## src/rtl/arb_requester_if.sv

```systemverilog
// arb_requester_if: job handshake (job_valid/job_ready/job_len), arbiter r/g pair and status (beat, busy, beats_left, done, timeout_err)
interface arb_requester_if #(parameter int LEN_W = 8);
  logic             job_valid;
  logic             job_ready;
  logic [LEN_W-1:0] job_len;
  logic             r;
  logic             g;
  logic             beat;
  logic             busy;
  logic [LEN_W-1:0] beats_left;
  logic             done;
  logic             timeout_err;
  modport master (
    input  job_valid, job_len, g,
    output job_ready, r, beat, busy, beats_left, done, timeout_err
  );
  modport slave (
    output job_valid, job_len, g,
    input  job_ready, r, beat, busy, beats_left, done, timeout_err
  );
endinterface

```

## src/rtl/arb_requester.sv

```systemverilog
// arb_requester: arbiter requester agent; clk/reset plus bus (job in, r out, g in, beat/busy/beats_left/done/timeout_err status)
module arb_requester #(
  parameter int LEN_W   = 8,
  parameter int TIMEOUT = 16
) (
  input logic             clk,
  input logic             reset,
  arb_requester_if.master bus
);
  localparam int CW = $clog2(TIMEOUT) + 1;
  typedef enum logic [1:0] {IDLE, WAIT, OWN, GAP} state_t;
  state_t           r_state, w_state_nx;
  logic             r_r, r_done, r_to;
  logic [LEN_W-1:0] r_beats;
  logic [CW-1:0]    r_wait;
  logic             w_r_nx, w_done_nx, w_to_nx, w_beat, w_last;
  logic [LEN_W-1:0] w_beats_nx;
  logic [CW-1:0]    w_wait_nx;
  assign w_beat          = r_r && bus.g && (r_state == WAIT || r_state == OWN);
  assign w_last          = r_beats == LEN_W'(1);
  assign bus.beat        = w_beat;
  assign bus.r           = r_r;
  assign bus.done        = r_done;
  assign bus.timeout_err = r_to;
  assign bus.beats_left  = r_beats;
  assign bus.job_ready   = r_state == IDLE;
  assign bus.busy        = r_state != IDLE;
  always_comb begin
    w_state_nx = r_state;
    w_r_nx     = r_r;
    w_done_nx  = 1'b0;
    w_to_nx    = 1'b0;
    w_beats_nx = r_beats;
    w_wait_nx  = r_wait;
    case (r_state)
      IDLE: if (bus.job_valid) begin
        w_beats_nx = bus.job_len;
        w_wait_nx  = '0;
        w_r_nx     = |bus.job_len;
        w_done_nx  = ~|bus.job_len;
        w_state_nx = |bus.job_len ? WAIT : GAP;
      end
      WAIT, OWN: if (w_beat) begin
        w_beats_nx = r_beats != '0 ? r_beats - LEN_W'(1) : r_beats;
        w_r_nx     = !w_last;
        w_done_nx  = w_last;
        w_state_nx = w_last ? GAP : OWN;
      end else if (r_state == OWN) begin
        w_wait_nx  = '0;
        w_state_nx = WAIT;
      end else if (r_wait == CW'(TIMEOUT - 1)) begin
        w_r_nx     = 1'b0;
        w_to_nx    = 1'b1;
        w_state_nx = GAP;
      end else begin
        w_wait_nx = r_wait + CW'(1);
      end
      default: w_state_nx = IDLE;
    endcase
  end
  always_ff @(posedge clk) begin
    if (reset) begin
      r_state <= IDLE;
      r_r     <= 1'b0;
      r_done  <= 1'b0;
      r_to    <= 1'b0;
      r_beats <= '0;
      r_wait  <= '0;
    end else begin
      r_state <= w_state_nx;
      r_r     <= w_r_nx;
      r_done  <= w_done_nx;
      r_to    <= w_to_nx;
      r_beats <= w_beats_nx;
      r_wait  <= w_wait_nx;
    end
  end
endmodule

```

## src/flat_wrapper.sv

```systemverilog
// flat-port wrapper written by rule: the top's interface ports become plain ports
module arb_requester_flat 
#(
  parameter int LEN_W   = 8,
  parameter int TIMEOUT = 16
)
  (clk, reset, bus_job_valid, bus_job_len, bus_g, bus_job_ready, bus_r, bus_beat, bus_busy, bus_beats_left, bus_done, bus_timeout_err);
  arb_requester_if #(.LEN_W(LEN_W)) bus_i ();
  input logic clk;
  input logic reset;
  input wire logic [$bits(bus_i.job_valid)-1:0] bus_job_valid;
  input wire logic [$bits(bus_i.job_len)-1:0] bus_job_len;
  input wire logic [$bits(bus_i.g)-1:0] bus_g;
  output wire logic [$bits(bus_i.job_ready)-1:0] bus_job_ready;
  output wire logic [$bits(bus_i.r)-1:0] bus_r;
  output wire logic [$bits(bus_i.beat)-1:0] bus_beat;
  output wire logic [$bits(bus_i.busy)-1:0] bus_busy;
  output wire logic [$bits(bus_i.beats_left)-1:0] bus_beats_left;
  output wire logic [$bits(bus_i.done)-1:0] bus_done;
  output wire logic [$bits(bus_i.timeout_err)-1:0] bus_timeout_err;
  assign bus_i.job_valid = bus_job_valid;
  assign bus_i.job_len = bus_job_len;
  assign bus_i.g = bus_g;
  assign bus_job_ready = bus_i.job_ready;
  assign bus_r = bus_i.r;
  assign bus_beat = bus_i.beat;
  assign bus_busy = bus_i.busy;
  assign bus_beats_left = bus_i.beats_left;
  assign bus_done = bus_i.done;
  assign bus_timeout_err = bus_i.timeout_err;
  arb_requester #(.LEN_W(LEN_W), .TIMEOUT(TIMEOUT)) u_core (.clk(clk), .reset(reset), .bus(bus_i));
endmodule
```

## config.mk

```make
export PLATFORM = asap7
export DESIGN_NAME = arb_requester_flat
export DESIGN_NICKNAME = d
export VERILOG_FILES = /design/src/rtl/arb_requester_if.sv /design/src/rtl/arb_requester.sv /design/src/flat_wrapper.sv
export SDC_FILE = /design/constraint.sdc
export NUM_CORES = 1
export LEC_CHECK = 0
export ABC_AREA = 1
export ABC_CLOCK_PERIOD_IN_PS = 310
export BUFFER_PORTS_ARGS = -buffer_cell BUFx2_ASAP7_75t_R
export CORE_MARGIN = 1
export CORE_UTILIZATION = 27
export CORNER = TC
export CTS_CLUSTER_SIZE = 24
export DETAILED_ROUTE_END_ITERATION = 8
export GPL_ROUTABILITY_DRIVEN = 0
export SYNTH_ARGS = -nofsm -noshare
export SYNTH_HDL_FRONTEND = slang
export SYNTH_SLANG_ARGS = --single-unit
```

## constraint.sdc

```tcl
# times in ps, capacitances in fF
create_clock -name clk -period 310 [get_ports clk]
set_input_delay 31 -clock clk [delete_from_list [all_inputs] [get_ports clk]]
set_output_delay 31 -clock clk [all_outputs]
set_load 0.5 [all_outputs]
```

==> flow_summary.json <==
{
  "run_status": "finished, final reports clean",
  "overflow": 0,
  "yosysWarnings": 1,
  "min_path_type": "primary input to flip-flop",
  "reg2reg_slack_ps": 37,
  "die_h_um": 10.74,
  "cp_cell_sequence": "INVx2 -> NAND2x2 -> AND2x4 -> NOR2x2 -> BUFx2",
  "fmax_mhz": 3407,
  "fin_util_pct": 32.43,
  "rsz0062_at_grt": "false",
  "p_sw_share_pct": 43.11,
  "drtIter0Drc": 30,
  "gr-usage-all-layers_pct": 4.534,
  "initial_core_util_pct": 27.45,
  "worst_slew_pin_slew_ps": 99.37,
  "avgRoutedWirePerCell_um": 1.504,
  "power_density_nw_per_um2": 11080,
  "syn-instance-count": 174,
  "r2r_end": "u_core.bus.beats_left[3]$_SDFFE_PP0P_",
  "cts_root_buf": "BUFx2",
  "ff2ff_path_depth": 7,
  "required_ps": 279,
  "hpwl_um": 330.3,
  "rows": 32,
  "cap_violations": 0,
  "ys_seq_elements": 18,
  "final_cells": 266,
  "internal_power_mw": 0.1535,
  "first_pass_iters": 2,
  "viasPerCell": 5.526,
  "rr_startpoint": "u_core.r_state[1]$_SDFFE_PP0P_",
  "num-fill-cells": 377,
  "nNetsFinal": 215,
  "cp_slowest_cell": "DFFHQNx2",
  "slowest_delay_ps": 79,
  "placed_area_um2": 24.00,
  "fp.dieArea_um2": 115.3,
  "synth.distinct_cells": 31,
  "cp_top_family": "simple AND/OR/NAND/NOR gates",
  "synth_flop_cell": "DFFHQNx1",
  "min_period_ps": 293.5,
  "cp-start-kind": "flip-flop",
  "path_buf_inv": 2,
  "ant_nets": 0,
  "post-route-period-util_pct": 94.67,
  "placedCellCount": 262,
  "totalWireLength_um": 400,
  "power_switching_mw": 0.1163,
  "grt_max_degree": 14,
  "slew_headroom_pct": 68.95,
  "pin_count": 26,
  "diodes": 0,
  "preCtsSetupSlack_ps": 27.97,
  "cts_tree": "done",
  "cts-htree-levels": 1,
  "seq_area_um2": 5.278,
  "ys_seq_area_share_pct": 25.46,
  "syn-num-nets": 186,
  "syn_avg_cell_area_um2": 0.1185,
  "synthTopCellsByArea": "DFFHQNx1, AOI21x1, NOR2x1",
  "syn2layout_area_growth_pct": 18.18,
  "critPathCaptureType": "primary output",
  "core_um2": 75.12,
  "setup_violations": 0,
  "skew_ps": 3.831,
  "setup_ws_ps": 16.51,
  "grt_pass1_vias": 1444,
  "hold_viol_final": 0,
  "clock_power_share_pct": 14.6,
  "cts_buffers": 3,
  "final_cell_area_um2": 24.36,
  "crit_fanout": 9,
  "tns_ps": 0,
  "worstPathArrival_ps": 262,
  "synth_area_um2": 20.62,
  "vias": 1470,
  "path_class": "flip-flop to primary output",
  "pwr-share-comb_pct": 51.6,
  "multi_input_area_um2": 13.38,
  "crit_cells": 5,
  "cts.sinks": 18,
  "p_leak_nw": 18.37,
  "drive_above_1_share_pct": 29.21,
  "synth_top_area_share_pct": 25.46,
  "die_x_um": 10.74,
  "crit_start": "u_core.r_state[1]$_SDFFE_PP0P_",
  "drv_slew": 0,
  "vdd_drop_max_uv": 2110,
  "worstSkewPairLatency_ps": 47,
  "cts_setup_buffers": 0,
  "clkTransAtPathRegs_ps": 35,
  "sequentialPowerShare_pct": 33.8,
  "crit_end": "bus_beat",
  "synth_top_area_cell": "DFFHQNx1",
  "synthArstFlopShare_pct": 0,
  "cts_max_path_buffers": 2,
  "portBuffers": 25,
  "drc": 0,
  "grt_pass1_wl_um": 650
}
## power groups by stage
stage / logic [mW] / registers, mW / clock network [mW]
finish: 0.139 / 0.0913 / 0.0393
floorplan: 0.122 / 0.0930 / 0
CTS: 0.140 / 0.0911 / 0.0404
global route: 0.146 / 0.0919 / 0.0420
global placement: 0.141 / 0.0942 / 0
detailed placement: 0.140 / 0.0943 / 0
## cell usage after synthesis, types with 4 or more instances
cell type	n
AND3x1	5
AO21x1	9
AOI21x1	18
DFFHQNx1	18
INVx1	22
NAND2x1	20
NAND2x2	4
NOR2x1	23
OAI21x1	17
OR4x1	4
## layer usage
layer | share of wire [%] | GRT usage, % | routed length, µm
M5 | 3.3 | 1.230 | 13
M4 | 7.0 | 1.793 | 28
M2 | 41 | 10.28 | 164
M3 | 48 | 8.817 | 193
M6 | 0 | 0 | 0
M7 | 0 | 0 | 0
## worst min-delay path by stage
stage / from / endpoint / slack, ps / cells after the start
floorplan: reset / u_core.bus.done$_SDFF_PP0_ / 40 / 2
global placement: u_core.r_wait[4]$_SDFFE_PP0P_ / u_core.r_wait[4]$_SDFFE_PP0P_ / 59 / 1
detailed placement: u_core.r_wait[4]$_SDFFE_PP0P_ / u_core.r_wait[4]$_SDFFE_PP0P_ / 58 / 1
CTS: reset / u_core.r_wait[2]$_SDFFE_PP0P_ / 16 / 2
global route: reset / u_core.r_wait[2]$_SDFFE_PP0P_ / 15 / 2
finish: reset / u_core.r_wait[2]$_SDFFE_PP0P_ / 15 / 2
## state kept, by name, summed over array words and instances, names as in the netlist
signal / cells
u_core.bus.beats_left: 8
u_core.bus.done: 1
u_core.bus.r: 1
u_core.bus.timeout_err: 1
u_core.r_state: 2
u_core.r_wait: 5
## cell families (layout without fill, tap and decap cells)
family	after synthesis	after routing	synth area share (%)
and+or+nand+nor	73	73	36.21
DFF	18	18	25.46
xor gates and xnor gates	3	3	2.334
AOI/OAI and AO/OA	48	48	26.38
buffers and inverters	32	60	9.618
## stage by stage
stage	power, mW	hold WS (ps)
after detailed placement	0.2342	58.11
final	0.2698	14.52
after global routing	0.2802	15.01
after floorplan	0.2150	40.23
after CTS	0.2718	16.50
after global placement	0.2347	58.51
## cells in the final DEF (no fill, tap or decap), drive strengths merged
cell,instances
OA211,1
OAI21,17
OR4,4
DFFHQN,18
OA21,1
AOI211,2
AND4,1
NOR3,1
OR2,1
INV,28
AOI21,18
AND2,5
BUF,32
NAND2,24
OR3,3
XOR2,2
AO21,9
NAND3,3
XNOR2,1
AND3,5
NOR2,26
## layout make-up
type	instances	share of cell area (%)
multi-input combinational	124	54.94
sequential	18	21.66
timing repair buffer	28	8.558
tap	64	7.660
inverter	28	5.805
clock buffer	4	1.376
## worst reg2reg max path: cells and delay by family (launching register included)
family / cells / stage delay [ps]
AOI/OAI and AO/OA: 2 / 65
DFF: 1 / 79
and+or+nand+nor: 3 / 82
buffers and inverters: 2 / 34
## repair_timing
action                                  4_1_cts  5_1_grt
endpoints found under the setup margin        0        1
hold buffers                                  0        0
gates resized for setup                       0        2
Note: power is estimated with default switching activity, not from simulation.
